===== src/rtl/trap_ctrl_pkg.sv =====
// Shared cause codes, interrupt flag position and FSM state encoding for the
// machine-mode trap controller.
package trap_ctrl_pkg;

    localparam logic [31:0] EXC_ILLEGAL = 32'd2;
    localparam logic [31:0] EXC_BREAK   = 32'd3;
    localparam logic [31:0] EXC_LD_MIS  = 32'd4;
    localparam logic [31:0] EXC_ST_MIS  = 32'd6;
    localparam logic [31:0] EXC_ECALL_M = 32'd11;
    localparam logic [31:0] INT_MTI     = 32'd7;
    localparam logic [31:0] INT_MEI     = 32'd11;

    localparam int          INT_BIT     = 31;
    localparam logic [31:0] INT_FLAG    = 32'h1 << INT_BIT;

    typedef enum logic [1:0] {
        ST_IDLE     = 2'd0,
        ST_DRAIN    = 2'd1,
        ST_REDIRECT = 2'd2
    } state_e;

endpackage


===== src/rtl/trap_ctrl_prio_enc.sv =====
// Combinational trap priority encoder: picks the winning exception or enabled
// interrupt for the committing instruction and produces its cause and mtval.
module trap_prio_enc
    import trap_ctrl_pkg::*;
#(
    parameter int ADDR_WIDTH  = 32,
    parameter int DATA_WIDTH  = 32,
    parameter int INSTR_WIDTH = 32
) (
    input  logic                   illegal_access_i,
    input  logic [INSTR_WIDTH-1:0] illegal_instr_i,
    input  logic                   ecall_i,
    input  logic                   ebreak_i,
    input  logic                   ld_misalign_i,
    input  logic                   st_misalign_i,
    input  logic [ADDR_WIDTH-1:0]  mem_addr_i,
    input  logic                   meip_i,
    input  logic                   mtip_i,
    input  logic                   meie_i,
    input  logic                   mtie_i,
    input  logic                   mstatus_mie_i,
    output logic                   trap_req_o,
    output logic                   is_int_o,
    output logic [DATA_WIDTH-1:0]  cause_o,
    output logic [DATA_WIDTH-1:0]  tval_o
);

    logic mei_req;
    logic mti_req;

    assign mei_req = mstatus_mie_i & meip_i & meie_i;
    assign mti_req = mstatus_mie_i & mtip_i & mtie_i;

    // Exceptions always outrank interrupts; within each group the order below is the priority.
    always_comb begin
        trap_req_o = 1'b1;
        is_int_o   = 1'b0;
        cause_o    = '0;
        tval_o     = '0;
        if (illegal_access_i) begin
            cause_o = DATA_WIDTH'(EXC_ILLEGAL);
            tval_o  = DATA_WIDTH'(illegal_instr_i);
        end else if (ebreak_i) begin
            cause_o = DATA_WIDTH'(EXC_BREAK);
        end else if (ecall_i) begin
            cause_o = DATA_WIDTH'(EXC_ECALL_M);
        end else if (ld_misalign_i) begin
            cause_o = DATA_WIDTH'(EXC_LD_MIS);
            tval_o  = DATA_WIDTH'(mem_addr_i);
        end else if (st_misalign_i) begin
            cause_o = DATA_WIDTH'(EXC_ST_MIS);
            tval_o  = DATA_WIDTH'(mem_addr_i);
        end else if (mei_req) begin
            is_int_o = 1'b1;
            cause_o  = DATA_WIDTH'(INT_FLAG | INT_MEI);
        end else if (mti_req) begin
            is_int_o = 1'b1;
            cause_o  = DATA_WIDTH'(INT_FLAG | INT_MTI);
        end else begin
            trap_req_o = 1'b0;
        end
    end

endmodule


===== src/rtl/trap_ctrl.sv =====
// Machine-mode trap controller at commit: takes traps and MRET, owns
// mepc/mcause/mtval, and flushes/redirects fetch once the bus has drained.
//
// state       | meaning
// ST_IDLE     | accepting traps and MRET from the committing instruction
// ST_DRAIN    | trap/MRET taken, waiting for outstanding bus transaction
// ST_REDIRECT | flush_pipe asserted with redirect_pc for one cycle
module trap_ctrl
    import trap_ctrl_pkg::*;
#(
    parameter int ADDR_WIDTH  = 32,
    parameter int DATA_WIDTH  = 32,
    parameter int INSTR_WIDTH = 32
) (
    input  logic                   cpu_clk_i,
    input  logic                   cpu_rst_i,
    input  logic                   instr_valid_i,
    input  logic [ADDR_WIDTH-1:0]  pc_commit_i,
    input  logic                   illegal_access_i,
    input  logic [INSTR_WIDTH-1:0] illegal_instr_i,
    input  logic                   ecall_i,
    input  logic                   ebreak_i,
    input  logic                   mret_dec_i,
    input  logic                   ld_misalign_i,
    input  logic                   st_misalign_i,
    input  logic [ADDR_WIDTH-1:0]  mem_addr_i,
    input  logic                   mem_busy_i,
    input  logic                   meip_i,
    input  logic                   mtip_i,
    input  logic                   meie_i,
    input  logic                   mtie_i,
    input  logic                   mstatus_mie_i,
    input  logic [1:0]             mtvec_mode_i,
    input  logic [31:0]            mtvec_base_i,
    input  logic                   mepc_sel_i,
    input  logic                   mcause_sel_i,
    input  logic                   mtval_sel_i,
    input  logic                   valid_mcsr_wr_i,
    input  logic                   mcsr_set_i,
    input  logic                   mcsr_clr_i,
    input  logic [DATA_WIDTH-1:0]  write_data_i,
    output logic [ADDR_WIDTH-1:0]  mepc_o,
    output logic [DATA_WIDTH-1:0]  mcause_o,
    output logic [DATA_WIDTH-1:0]  mtval_o,
    output logic                   valid_interrupt_o,
    output logic                   mret_o,
    output logic                   kill_commit_o,
    output logic                   flush_pipe_o,
    output logic [ADDR_WIDTH-1:0]  redirect_pc_o
);

    state_e                 state_q, state_d;
    logic [ADDR_WIDTH-1:0]  mepc_q, mepc_d;
    logic [DATA_WIDTH-1:0]  mcause_q, mcause_d;
    logic [DATA_WIDTH-1:0]  mtval_q, mtval_d;
    logic [ADDR_WIDTH-1:0]  redirect_q;
    logic                   flush_q;

    logic                   trap_req;
    logic                   is_int;
    logic [DATA_WIDTH-1:0]  cause;
    logic [DATA_WIDTH-1:0]  tval;
    logic                   idle;
    logic                   trap_acc;
    logic                   mret_acc;
    logic                   accept;
    logic [ADDR_WIDTH-1:0]  vec_base;
    logic [ADDR_WIDTH-1:0]  trap_target;
    logic [ADDR_WIDTH-1:0]  mepc_wr;

    trap_prio_enc #(
        .ADDR_WIDTH  (ADDR_WIDTH),
        .DATA_WIDTH  (DATA_WIDTH),
        .INSTR_WIDTH (INSTR_WIDTH)
    ) u_prio_enc (
        .illegal_access_i (illegal_access_i),
        .illegal_instr_i  (illegal_instr_i),
        .ecall_i          (ecall_i),
        .ebreak_i         (ebreak_i),
        .ld_misalign_i    (ld_misalign_i),
        .st_misalign_i    (st_misalign_i),
        .mem_addr_i       (mem_addr_i),
        .meip_i           (meip_i),
        .mtip_i           (mtip_i),
        .meie_i           (meie_i),
        .mtie_i           (mtie_i),
        .mstatus_mie_i    (mstatus_mie_i),
        .trap_req_o       (trap_req),
        .is_int_o         (is_int),
        .cause_o          (cause),
        .tval_o           (tval)
    );

    function automatic logic [DATA_WIDTH-1:0] csr_upd(
        input logic [DATA_WIDTH-1:0] old_val,
        input logic [DATA_WIDTH-1:0] wdata,
        input logic                  set,
        input logic                  clr
    );
        if (set)      return old_val | wdata;
        else if (clr) return old_val & ~wdata;
        else          return wdata;
    endfunction

    // Any trap, including an interrupt, takes precedence over an MRET in the same slot.
    assign idle     = (state_q == ST_IDLE);
    assign trap_acc = idle & instr_valid_i & trap_req;
    assign mret_acc = idle & instr_valid_i & mret_dec_i & ~trap_req;
    assign accept   = trap_acc | mret_acc;

    assign vec_base    = ADDR_WIDTH'(mtvec_base_i);
    assign trap_target = (is_int && mtvec_mode_i == 2'd1)
                       ? vec_base + ADDR_WIDTH'({cause[3:0], 2'b00})
                       : vec_base;

    assign mepc_wr = ADDR_WIDTH'(csr_upd(DATA_WIDTH'(mepc_q), write_data_i, mcsr_set_i, mcsr_clr_i));

    always_comb begin
        state_d = state_q;
        case (state_q)
            ST_IDLE:     if (accept) state_d = mem_busy_i ? ST_DRAIN : ST_REDIRECT;
            ST_DRAIN:    if (!mem_busy_i) state_d = ST_REDIRECT;
            ST_REDIRECT: state_d = ST_IDLE;
            default:     state_d = ST_IDLE;
        endcase
    end

    always_comb begin
        mepc_d   = mepc_q;
        mcause_d = mcause_q;
        mtval_d  = mtval_q;
        if (trap_acc) begin
            mepc_d   = pc_commit_i;
            mcause_d = cause;
            mtval_d  = tval;
        end else if (!mret_acc && valid_mcsr_wr_i) begin
            if (mepc_sel_i)   mepc_d   = {mepc_wr[ADDR_WIDTH-1:2], 2'b00};
            if (mcause_sel_i) mcause_d = csr_upd(mcause_q, write_data_i, mcsr_set_i, mcsr_clr_i);
            if (mtval_sel_i)  mtval_d  = csr_upd(mtval_q, write_data_i, mcsr_set_i, mcsr_clr_i);
        end
    end

    always_ff @(posedge cpu_clk_i) begin
        if (cpu_rst_i) begin
            state_q    <= ST_IDLE;
            mepc_q     <= '0;
            mcause_q   <= '0;
            mtval_q    <= '0;
            redirect_q <= '0;
            flush_q    <= 1'b0;
        end else begin
            state_q  <= state_d;
            flush_q  <= (state_d == ST_REDIRECT);
            mepc_q   <= mepc_d;
            mcause_q <= mcause_d;
            mtval_q  <= mtval_d;
            if (trap_acc)      redirect_q <= trap_target;
            else if (mret_acc) redirect_q <= mepc_q;
        end
    end

    assign kill_commit_o     = instr_valid_i & (accept | ~idle);
    assign valid_interrupt_o = trap_acc & is_int;
    assign mret_o            = mret_acc;
    assign flush_pipe_o      = flush_q;
    assign redirect_pc_o     = redirect_q;
    assign mepc_o            = mepc_q;
    assign mcause_o          = mcause_q;
    assign mtval_o           = mtval_q;

endmodule


===== config.mk =====
export PLATFORM = asap7
export DESIGN_NAME = trap_ctrl
export DESIGN_NICKNAME = d
export VERILOG_FILES = /design/src/rtl/trap_ctrl_pkg.sv /design/src/rtl/trap_ctrl_prio_enc.sv /design/src/rtl/trap_ctrl.sv
export SDC_FILE = /design/constraint.sdc
export NUM_CORES = 1
export LEC_CHECK = 0
export BUFFER_PORTS_ARGS = -buffer_cell BUFx2_ASAP7_75t_R
export CAP_MARGIN = 20
export CORE_MARGIN = 1.2
export CORE_UTILIZATION = 40
export CORNER = BC
export CTS_CLUSTER_SIZE = 12
export DETAILED_ROUTE_END_ITERATION = 7
export PLACE_DENSITY = 0.68
export SLEW_MARGIN = 20
export SYNTH_ARGS = -nofsm -noshare
export SYNTH_HDL_FRONTEND = slang
export SYNTH_SLANG_ARGS = --single-unit

===== constraint.sdc =====
# times in ps, capacitances in fF
create_clock -name cpu_clk_i -period 258 [get_ports cpu_clk_i]
set_input_delay 12.9 -clock cpu_clk_i [delete_from_list [all_inputs] [get_ports cpu_clk_i]]
set_output_delay 12.9 -clock cpu_clk_i [all_outputs]
set_load 1 [all_outputs]

---- Word level (Yosys, flattened, before mapping) ----
Index checks and enable logic that the tools add are counted.
word-level totals
  register bits after elaboration ......... 131
  bits of input ports ..................... 183
  output and inout port bits .............. 132
  logic and storage cells ................. 89
operators by class
  add/sub/neg operators ................... 1
  equality and inequality tests ........... 3
  mux-type cells .......................... 46
  bitwise gates (word level) .............. 21
  reduce and logical (&&, ||, !) cells .... 12
operators with widths
  operator              count
  $mux W32              30
  $and A32 B32 Y32      3
  $or A32 B32 Y32       3
  $add A32 B6 Y32       1
  $not A32 Y32          1
  $mux W1               12
  $and A1 B1 Y1         10
  $reduce_bool A2 Y1    5
  $mux W2               3
  $reduce_and A2 Y1     3
  $eq A2 B1 Y1 const B  2
  $pmux W2 S2           1
  $eq A2 B2 Y1 const B  1
  $logic_and A1 B1 Y1   2
  $logic_not A2 Y1      1
  $not A1 Y1            2
  $or A1 B1 Y1          2
  $logic_not A1 Y1      1

---- Logic depth before layout (Yosys ltp) ----
Gate-level depths: netlist (run 1).
  word-level depth ........................ 15
  mapped depth ............................ 12
  mapped depth without buffers ............ 11

---- Hierarchy ----
A second synthesis (run 1) with hierarchy kept.
second synthesis, totals
  cells, all modules ...................... 1,057
  area, all modules ....................... 130.097 um2
by module, submodules not included
  module         instances  cells each  area each (um2)  sequential area each (um2)
  trap_ctrl      1          968         121.320          37.908
  trap_prio_enc  1          89          8.777            0.000

---- Worst setup path before layout (run 1) ----
Ideal clock, no wire load.
  kind .................................... input port to flip-flop
  start ................................... in mtip_i
  end ..................................... reg redirect_q[12], in the netlist redirect_pc_o[12]
  setup time .............................. 14.7 ps
  arrival ................................. 250.7 ps
  required time ........................... 243.3 ps
  path slack .............................. -7.4 ps
  stages .................................. 12
  path buffers ............................ 1
  cell sequence ........................... AO22x1 -> AND3x1 -> NOR2x1 -> INVx1 -> FAx1 -> OR2x2 -> OA31x2 -> AOI211x1 -> BUFx6f -> AND5x1 -> XNOR2x2 -> AOI21x1
on the way
  cells in the longest elaborated chain, start to end .. 12
  elaborated cells on any way between the ends .. 29
  classes of those cells .................. 1 x add/sub; 21 x mux; 5 x bitwise; 2 x reduce/logical
ends and longest elaborated chain
  what                                                   RTL line                            RTL
  start, declared                                        trap_ctrl.sv:29                     input logic mtip_i,
  $and A1 B1 Y1 * (2 in series)                          trap_ctrl_prio_enc.sv:32            assign mti_req = mstatus_mie_i & mtip_i & mtie_i;
  $mux W32 / $mux W1 (equally long branches)             trap_ctrl_prio_enc.sv:56            end else if (mti_req) begin
  $mux W32 / $mux W1 (equally long branches)             trap_ctrl_prio_enc.sv:53            end else if (mei_req) begin
  $mux W32 / $mux W1 (equally long branches)             trap_ctrl_prio_enc.sv:50            end else if (st_misalign_i) begin
  $mux W32 / $mux W1 (equally long branches)             trap_ctrl_prio_enc.sv:47            end else if (ld_misalign_i) begin
  $mux W32 / $mux W1 (equally long branches)             trap_ctrl_prio_enc.sv:45            end else if (ecall_i) begin
  $mux W32 / $mux W1 (equally long branches)             trap_ctrl_prio_enc.sv:43            end else if (ebreak_i) begin
  $mux W32 / $mux W1 (equally long branches)             trap_ctrl_prio_enc.sv:40            if (illegal_access_i) begin
  $add A32 B6 Y32 (tied with other cells)                trap_ctrl.sv:113                    ? vec_base + ADDR_WIDTH'({cause[3:0], 2'b00})
  $mux W32 / $and A1 B1 Y1 (equally long branches)       trap_ctrl.sv:113, trap_ctrl.sv:108
  $mux W32 / $reduce_bool A2 Y1 (equally long branches)  -
  end signal, assigned                                   trap_ctrl.sv:157                    if (trap_acc) redirect_q <= trap_target;
  end signal, assigned                                   trap_ctrl.sv:158                    else if (mret_acc) redirect_q <= mepc_q;
  end, declared                                          trap_ctrl.sv:56                     logic [ADDR_WIDTH-1:0] redirect_q;
Every way passes the cells marked *; elsewhere a longest branch is shown, timed or not.
A chain may end at the register's enable or synchronous reset.

---- Worst setup path after layout (run 1) ----
  start ................................... reg state_q[0]
  end ..................................... out kill_commit_o
on the way
  cells in the longest elaborated chain, start to end .. 7
  elaborated cells on any way between the ends .. 9
  classes of those cells .................. 8 x bitwise; 1 x reduce/logical
ends and longest elaborated chain
  what                         RTL line                            RTL
  start, declared              trap_ctrl.sv:52                     state_e state_q, state_d;
  start signal, assigned       trap_ctrl.sv:152                    state_q <= state_d;
  $logic_not A2 Y1 *           trap_ctrl.sv:106                    assign idle = (state_q == ST_IDLE);
  $and A1 B1 Y1                trap_ctrl.sv:107, trap_ctrl.sv:108
  $and A1 B1 Y1 (2 in series)  trap_ctrl.sv:108                    assign mret_acc = idle & instr_valid_i & mret_dec_i & ~trap_req;
  $or A1 B1 Y1                 trap_ctrl.sv:109                    assign accept = trap_acc | mret_acc;
  $or A1 B1 Y1 *               trap_ctrl.sv:162                    assign kill_commit_o = instr_valid_i & (accept | ~idle);
  $and A1 B1 Y1 *              trap_ctrl.sv:162
  end, declared                trap_ctrl.sv:47                     output logic kill_commit_o,
Marks and branches as above.

==> results.ini, run 1 <==
[route]
drt-pass1-iter-count = 4
drtAntennaViolNets = 0
wl_m3_um = 2170
drc = 0
drt-wirelength-per-cell_um = 2.41
wl_m4_um = 628
initialDrtViolationCount = 282
via_to_cell_ratio = 7.12
totalWireLength_um = 4580
wl_m2_um = 1570
vias = 13500

[place]
detailedPlacementHpwl_um = 3220
instance_area_at_placement_um2 = 152
place_inst = 1494
port_buffers = 314
gp_congestion = 0.570
dp_slack_ps = -24.4

[worst_setup_path]
worst_path_most_repeated_cell = NAND2x1
crit_fanout = 22
cp_data_arrival_time_ps = 237
critPathSlowestCell = DFFHQNx1
crit_type = flip-flop to output port
worst_setup_path_end_kind = output port
crit_path_max_incr_delay_ps = 42
reg2regPathDepth = 10
cp.required_ps = 245
r2r_setup_slack_ps = 14
path_cells = AND3x4, NAND2x1, BUFx6f, AND2x4, NAND2x1, OA21x2, BUFx2
critical_path_source_type = flip-flop

[finish]
final_layout_size_suffix_gt1_share_pct = 61.5
count_of_antenna_diodes_in_the_layout = 0
number_of_cells_in_the_finished_layout_apart_from_fillers = 1896
nets = 1940
area.growth.synth_to_final_pct = 49.8
utilization_pct = 61.4
total_non_filler_cell_area_in_the_finished_layout_um2 = 186

[synth]
synth_nets = 1248
sequential_cell_area_fraction_in_the_yosys_report_pct = 30.5
syn_area_per_cell_um2 = 0.117
postSynthCellCount = 1064
synth_area_um2 = 124
count_of_warnings_emitted_by_yosys = 1
synth_seq_cells = 130
yosys.cell_types.count = 35

[pwr]
internal_power_mw = 2.11
static-leakage-power_nw = 119
p_per_area_nw_per_um2 = 16000
power.sequential.fraction_pct = 30.7
pwr-share-comb_pct = 35.2
totalPowerFinal_mw = 2.98
pwr-share-clk_pct = 34.1
switching_share_pct = 29.2
p_sw_mw = 0.871
power.ir.vdd_worst_mv = 5.47

[timing]
final_period_util_pct = 96.9
timing.fmax_mhz = 4000
setup_viol = 0
timing_worst_slew_pin_value_ps = 97.0
fin_setup_tns_ps = 0
final-max-slew-violation-count = 0
finalCriticalPeriod_ps = 250
worst_slack_ps = 8.07
timing.hold.ws_ps = 1.87
fin_skew_ps = 3.81
final_hold_viol_count = 0
timing.max_slew.rel_slack_pct = 69.7
grt_setup_unrepaired = no

[floorplan]
initial_core_utilization_pct = 41.0
die_ht_um = 20.0
design.die.area_um2 = 401
core.rowCount = 64
floorplan.die.width_um = 20.0
core_um2 = 303
ios = 315

[cts]
insertion_delay_ps = 63
root_buffer = BUFx4
cts_tree = done
cts_max_path_buffers = 2
clkTransAtPathRegs_ps = 13
cts_htree_levels = 4
clock-sinks = 130
cts_made_buffers = 17

[job]
cap_viol_max_count = 0

[grt]
grt_first_pass_wirelength_um = 6700
via_count_of_the_first_global_routing_pass = 12400
gr-usage-all-layers_pct = 13.1
grt_max_degree = 43
grt.overflow.total = 0

[hold_path]
worst_hold_path.num_cells = 5
worst_hold_path_type = input pin to flip-flop

[status]
run_status = finished, final reports clean

## cells in the final DEF, fill, tap and decap left out, drive strengths merged, types with 2 or more instances in the layout
| cell type | instances |
|---|---|
| AO32 | 37 |
| OR3 | 18 |
| OR5 | 3 |
| AO21 | 149 |
| XOR2 | 41 |
| NOR2 | 11 |
| XNOR2 | 17 |
| OA222 | 2 |
| AO31 | 2 |
| DFFHQN | 130 |
| OR4 | 2 |
| AND4 | 24 |
| OAI21 | 3 |
| AND3 | 86 |
| AOI211 | 4 |
| BUF | 786 |
| OA211 | 51 |
| INV | 157 |
| AO221 | 5 |
| OR2 | 8 |
| AND2 | 25 |
| AND5 | 10 |
| OA31 | 2 |
| NAND2 | 22 |
| OA21 | 145 |
| AOI21 | 21 |
## layer usage
| metal | track usage, % | share of wire [%] | vias up |
|---|---|---|---|
| M4 | 5.46 | 14 | 193 |
| M5 | 3.96 | 4.5 | 0 |
| M3 | 26.5 | 47 | 1188 |
| M1 | - | - | 5108 |
| M2 | 27.9 | 34 | 7008 |
| M6 | 0 | 0 | 0 |
| M7 | 0 | 0 | - |
## power groups by stage
stage	clock, mW	combinational [mW]	sequential (mW)
2_1_floorplan	0	0.608	0.926
3_3_place_gp	0	0.876	0.937
3_5_place_dp	0	0.879	0.938
4_1_cts	1.01	1.01	0.916
5_1_grt	1.04	1.09	0.919
6_report	1.02	1.05	0.916
## final cells by class
type	count	area [µm²]
Inverter	150	6.58
Clock inverter	8	1.11
Fill cell	1578	117
Clock buffer	23	5.42
Timing Repair Buffer	763	58.1
Tap cell	128	3.73
Multi-Input combinational cell	694	73.3
Sequential cell	130	37.9
## worst max-delay path, delay by kind of cell (launching register included)
family,cells,cell delay [ps]
AOI/OAI and AO/OA,1,17
buffers and inverters,2,34
DFF,1,42
and+or+nand+nor,4,73
## registers in the layout, indices dropped and copies added (netlist names)
name,flops
mcause_o,32
redirect_pc_o,32
state_q,2
mtval_o,32
mepc_o,32
## synth_stat cells
| master | n | area share, % |
|---|---|---|
| AND3x1 | 86 | 6.1 |
| AO32x1 | 37 | 3.5 |
| AO31x2 | 2 | 0.38 |
| FAx1 | 1 | 0.16 |
| XNOR2x2 | 17 | 2.2 |
| OAI21x1 | 3 | 0.28 |
| XOR2x1 | 5 | 0.70 |
| DFFHQNx1 | 130 | 31 |
| AOI211x1 | 4 | 0.56 |
| AO22x1 | 1 | 0.11 |
| OA222x2 | 2 | 0.28 |
| OR3x1 | 18 | 1.3 |
| NOR3x1 | 1 | 0.13 |
| AO21x1 | 149 | 10 |
| AO221x1 | 5 | 0.59 |
| INVx1 | 150 | 5.3 |
| XOR2x2 | 36 | 4.6 |
| AND2x2 | 25 | 1.8 |
| AND5x1 | 10 | 0.94 |
| OR4x1 | 2 | 0.16 |
| OR5x1 | 3 | 0.28 |
| OA211x2 | 51 | 4.8 |
| OR2x2 | 8 | 0.56 |
| AOI21x1 | 21 | 2.0 |
| OA21x2 | 145 | 12 |
| NAND2x1 | 22 | 1.5 |
| OA31x2 | 2 | 0.35 |
| NAND3x1 | 1 | 0.13 |
| NOR2x1 | 11 | 0.77 |
| AND4x1 | 24 | 2.0 |
| AOI22x1 | 1 | 0.12 |
| BUFx6f | 2 | 0.23 |
| BUFx2 | 85 | 5.0 |
| BUFx3 | 3 | 0.21 |
| OA221x2 | 1 | 0.19 |
## final timing paths
path / to / start
worst max-delay path: kill_commit_o / state_q[0]
worst min-delay path: redirect_pc_o[30] / mtvec_base_i[30]
worst max register to register: mepc_o[3] / state_q[0]
worst min register to register: mcause_o[0] / mcause_o[0]
## cell families after synthesis
kind of cell | count (synthesis) | synth area share [%]
AND/OR/NAND/NOR | 211 | 15.6
flip-flops | 130 | 30.5
XOR/XNOR | 58 | 7.55
AO/OA/AOI/OAI | 424 | 35.5
buffers and inverters | 240 | 10.7
adder cells (fa/ha/maj) | 1 | 0.164
## what timing repair did
item / in CTS / in global routing
setup buffers: 2 / 5
setup endpoints to repair: 1 / 1
endpoints found under the hold margin: 124 / 41
hold buffers: 306 / 58
resized for setup: 5 / 2
cloned: 0 / 0
pin swaps: 1 / 1
No activity file was read; power rests on OpenSTA's default activity.
==> run 2, diff against run 1 <==
--- a/config.mk
+++ b/config.mk
@@ -12,7 +12,7 @@
 export CORNER = BC
 export CTS_CLUSTER_SIZE = 12
 export DETAILED_ROUTE_END_ITERATION = 7
-export PLACE_DENSITY = 0.68
+export PLACE_DENSITY = 0.76
 export SLEW_MARGIN = 20
 export SYNTH_ARGS = -nofsm -noshare
 export SYNTH_HDL_FRONTEND = slang
==> run 2 against run 1 <==
  * Core utilization decreased by 0.89 points
  * First-iteration DRC count grew 27%
  * Non-clock buffer count down 31
  * Clock skew grew 0.29 ps
  * Clock power is 4% lower
  * Critical endpoint unchanged
  * Final area shrank 1.5%
  * Highest routed layer unchanged
  * Critical path depth down 1
==> results.ini, run 2 (synthesis gave the netlist of run 1 again) <==
[timing]
fin_setup_tns_ps = 0
final_hold_viol_count = 0
timing.fmax_mhz = 4050
final_period_util_pct = 95.6
finalCriticalPeriod_ps = 247
setup_viol = 0
fin_skew_ps = 4.10
grt_setup_unrepaired = no
final-max-slew-violation-count = 0
timing.max_slew.rel_slack_pct = 50.8
timing_worst_slew_pin_value_ps = 157
timing.hold.ws_ps = 2.55

[route]
initialDrtViolationCount = 357
drtAntennaViolNets = 0
drt-pass1-iter-count = 4
totalWireLength_um = 4550
drt-wirelength-per-cell_um = 2.44
via_to_cell_ratio = 7.29
vias = 13600
drc = 0

[worst_setup_path]
crit_type = flip-flop to output port
critical_path_source_type = flip-flop
cp.required_ps = 245
cp_data_arrival_time_ps = 234
crit_fanout = 14
worst_setup_path_end_kind = output port

[cts]
root_buffer = BUFx4
clock-sinks = 130
cts_tree = done
clkTransAtPathRegs_ps = 13
cts_max_path_buffers = 2
cts_htree_levels = 4
cts_made_buffers = 17
insertion_delay_ps = 63

[finish]
final_layout_size_suffix_gt1_share_pct = 60.9
most_frequent_cells_in_the_layout = 672 x BUFx2, 149 x INVx1, 148 x AO21x1
count_of_antenna_diodes_in_the_layout = 0
final_common_cell = BUFx2
utilization_pct = 60.5
area.growth.synth_to_final_pct = 47.6
nets = 1909

[grt]
grt_max_degree = 55
grt_use_m2_pct = 28.0
gr-usage-all-layers_pct = 13.0
grt.overflow.total = 0
grt_busiest_layer = M2
grt_first_pass_wirelength_um = 6650
m4_grt_util_pct = 5.08
via_count_of_the_first_global_routing_pass = 12300
grt.m3_usage_pct = 26.0

[hold_path]
worst_hold_path_type = input pin to flip-flop

[place]
port_buffers = 314
detailedPlacementHpwl_um = 3140
gp_congestion = 0.598

[pwr]
static-leakage-power_nw = 116
internal_power_mw = 2.04
pwr-share-comb_pct = 35.1
p_sw_mw = 0.885
switching_share_pct = 30.2
power.sequential.fraction_pct = 31.3
totalPowerFinal_mw = 2.93
p_per_area_nw_per_um2 = 16000
power.ir.vdd_worst_mv = 5.08
pwr-share-clk_pct = 33.6

[job]
cap_viol_max_count = 0

[floorplan]
core_um2 = 303
core.rowCount = 64
design.die.area_um2 = 401
floorplan.die.width_um = 20.0
initial_core_utilization_pct = 41.0
ios = 315
die_ht_um = 20.0

[status]
run_status = finished, final reports clean

run 2: per-stage QoR:
stage	instances	setup WS, ps	instance area [µm²]
global placement	1474	-20.5	150
CTS	1809	2.46	179
detailed placement	1474	-24.1	150
finish	1866	11.2	183
global route	1866	2.49	183
floorplan	1064	1.57	124
run 2: repair_timing:
action | CTS | global route
hold buffers | 302 | 56
pin swaps | 0 | 1
gates resized for setup | 4 | 2
setup endpoints to repair | 1 | 1
hold endpoints to repair | 125 | 44
setup buffers | 1 | 1
run 2: cell type report:
| type | instances | area, µm² |
|---|---|---|
| inverters | 150 | 6.58 |
| clock buffers | 21 | 4.91 |
| clock inverters | 11 | 1.82 |
| repair buffers | 732 | 55.1 |
| multi-input cells | 694 | 73.4 |
| well taps | 128 | 3.73 |
| fillers | 1375 | 120 |
| flip-flops and latches | 130 | 37.9 |
run 2: metal layers:
| layer | up-vias | routed length, µm |
|---|---|---|
| M6 | 0 | 0 |
| M5 | 0 | 232 |
| M4 | 226 | 653 |
| M7 | - | 0 |
| M2 | 6992 | 1520 |
| M3 | 1329 | 2150 |
| M1 | 5048 | - |
run 2: power by group through the flow:
stage / clock (mW) / sequential [mW] / combinational (mW)
after floorplan: 0 / 0.926 / 0.608
after global placement: 0 / 0.938 / 0.853
after detailed placement: 0 / 0.938 / 0.860
after CTS: 0.980 / 0.916 / 0.991
after global routing: 1.00 / 0.919 / 1.06
final: 0.983 / 0.916 / 1.03
run 2: critical path: stages, from the launching register on:
cell and delay, ps:
DFFHQNx1 40, AND3x4 29, NAND2x2 32, AND2x4 25, NAND2x1 9, OA21x2 17, BUFx2 13
run 2: worst paths after layout:
path / from / to / slack [ps] / cells past startpoint
setup reg to reg: state_q[1] / mtval_o[16] / 12 / 9
setup / recovery: state_q[1] / kill_commit_o / 11 / 6
hold / removal: write_data_i[16] / mcause_o[16] / 3 / 4
hold reg to reg: mcause_o[0] / mcause_o[0] / 45 / 1
==> run 3, diff against run 2 <==
--- a/config.mk
+++ b/config.mk
@@ -8,11 +8,11 @@
 export BUFFER_PORTS_ARGS = -buffer_cell BUFx2_ASAP7_75t_R
 export CAP_MARGIN = 20
 export CORE_MARGIN = 1.2
-export CORE_UTILIZATION = 40
+export CORE_UTILIZATION = 50
 export CORNER = BC
 export CTS_CLUSTER_SIZE = 12
 export DETAILED_ROUTE_END_ITERATION = 7
-export PLACE_DENSITY = 0.76
+export PLACE_DENSITY = 0.87
 export SLEW_MARGIN = 20
 export SYNTH_ARGS = -nofsm -noshare
 export SYNTH_HDL_FRONTEND = slang
==> constraint.sdc (replaced) <==
# times in ps, capacitances in fF
create_clock -name cpu_clk_i -period 320 [get_ports cpu_clk_i]
set_input_delay 16 -clock cpu_clk_i [delete_from_list [all_inputs] [get_ports cpu_clk_i]]
set_output_delay 16 -clock cpu_clk_i [all_outputs]
set_load 1 [all_outputs]
==> run 3 against run 2 <==
  * Die area shrank 18%
  * Sequential power shrank 19%
  * Sequential cell count is the same
  * Via count shrank 0.62%
  * Core utilization grew 11 points
  * First-iteration DRC count shrank 4.5%
  * Critical endpoint unchanged
==> results.ini, run 3 (synthesis gave the netlist of run 1 again) <==
[grt]
gr-usage-all-layers_pct = 16.0
grt.overflow.total = 0
via_count_of_the_first_global_routing_pass = 12500
grt_first_pass_wirelength_um = 6660
grt_max_degree = 59

[finish]
final_layout_size_suffix_gt1_share_pct = 58.2
final_common_cell = BUFx2
count_of_antenna_diodes_in_the_layout = 0
area.growth.synth_to_final_pct = 39.8
nets = 1802
number_of_cells_in_the_finished_layout_apart_from_fillers = 1745
most_frequent_cells_in_the_layout = 598 x BUFx2, 149 x INVx1, 149 x AO21x1
layout.filler_cells = 1002
utilization_pct = 71.8

[worst_setup_path]
timing.critical_path.to = kill_commit_o
critPathLaunch = state_q[0]
worst_setup_path_end_kind = output port
critPathBufInv = 3
path_cells = AND3x4, BUFx6f, NAND2x2, BUFx6f, AND2x2, NAND2x1, OA21x2, BUFx2
reg2regPathDepth = 9
critPathSlowestCell = DFFHQNx1
cp_data_arrival_time_ps = 291
worst_path_most_repeated_cell = BUFx6f
number_of_stages_on_the_worst_setup_path = 8
critical_path_source_type = flip-flop
crit_path_max_incr_delay_ps = 45
crit_fanout = 22
crit-reg2reg-launch = state_q[0]
crit_type = flip-flop to output port
cp.required_ps = 304
reg2reg_to = mtval_o[20]
timing.critical_path.max_delay_family = simple AND/OR/NAND/NOR gates
r2r_setup_slack_ps = 31

[job]
cap_viol_max_count = 0

[timing]
timing_worst_slew_pin_value_ps = 147
final-max-slew-violation-count = 0
fin_skew_ps = 4.29
final_hold_viol_count = 0
finalCriticalPeriod_ps = 307
setup_viol = 0
grt_setup_unrepaired = no
fin_setup_tns_ps = 0
final_period_util_pct = 96.0
timing.fmax_mhz = 3260
timing.max_slew.rel_slack_pct = 54.0

[place]
gp_congestion = 0.567
port_buffers = 314
detailedPlacementHpwl_um = 2940
place_inst = 1430

[floorplan]
ios = 315
core.rowCount = 57
core_um2 = 242
die_ht_um = 18.2
initial_core_utilization_pct = 51.4
design.die.area_um2 = 330
floorplan.die.width_um = 18.2

[route]
vias = 13500
via_to_cell_ratio = 7.74
drt-pass1-iter-count = 4
drt-wirelength-per-cell_um = 2.57
drtAntennaViolNets = 0
totalWireLength_um = 4490
drc = 0
initialDrtViolationCount = 341

[cts]
cts_max_path_buffers = 2
cts.repair_timing.setup_buffer_count = 0
cts_tree = done
cts_made_buffers = 17
clock-sinks = 130
root_buffer = BUFx4
clkTransAtPathRegs_ps = 13
cts_htree_levels = 4
insertion_delay_ps = 62

[hold_path]
holdCritStartpoint = mtvec_base_i[29]
worst_hold_path.num_cells = 5
worst_hold_path_type = input pin to flip-flop

[pwr]
power.ir.vdd_worst_mv = 6.78
static-leakage-power_nw = 109
p_per_area_nw_per_um2 = 13300

[status]
run_status = finished, final reports clean

==> run 3: worst min-delay path by stage <==
stage                                   end  slack (ps)
after global placement           state_q[0]          30
after CTS                 redirect_pc_o[18]         0.8
after detailed placement         state_q[0]          30
final                     redirect_pc_o[29]           2
after global routing      redirect_pc_o[29]        0.06
after floorplan                  state_q[0]          16
==> run 3: final cells by class <==
class                   count  area (µm²)  share of cell area (%)
well taps                 114        3.32                    1.91
clock buffers              23        5.10                    2.94
repair buffers            625        46.4                    26.7
inverters                 150        6.58                    3.79
clock inverters             9        1.17                   0.671
flip-flops and latches    130        37.9                    21.8
multi-input cells         694        73.2                    42.1
==> run 3: tightest hold or removal path: cells and delay by family <==
family,cells,cell delay (ps)
AOI/OAI and AO/OA,1,6
xor gates and xnor gates,1,17
buffers and inverters,3,36
==> run 3: through the flow <==
step                      hold slack, ps  instance area [µm²]  power [mW]  setup WS, ps
final                               2.38                  174        2.31          12.9
after global routing              0.0561                  174        2.35          3.56
after CTS                          0.767                  174        2.28          2.60
after detailed placement            30.0                  147        1.43          20.4
after global placement              29.7                  147        1.42          23.1
after floorplan                     16.1                  124        1.24          51.5
==> run 3: repair_timing <==
item	CTS	global route
setup endpoints to repair	1	1
hold buffers	282	1
cloned	0	0
pin swaps	0	0
resized for setup	1	2
endpoints found under the hold margin	124	1
==> run 3: layer usage <==
layer	up-vias	wire length [µm]	share of wire [%]	track usage, %
M7	-	0	0	0
M6	0	0	0	0
M2	6912	1340	30	32.4
M1	4834	-	-	-
M4	249	747	17	7.20
M5	2	227	5.1	4.68
M3	1514	2180	48	33.5
==> run 3: power by group <==
group	switching (mW)	internal, mW
Combinational	0.349	0.441
Sequential	0.0348	0.704
Clock	0.306	0.474
Total	0.690	1.62
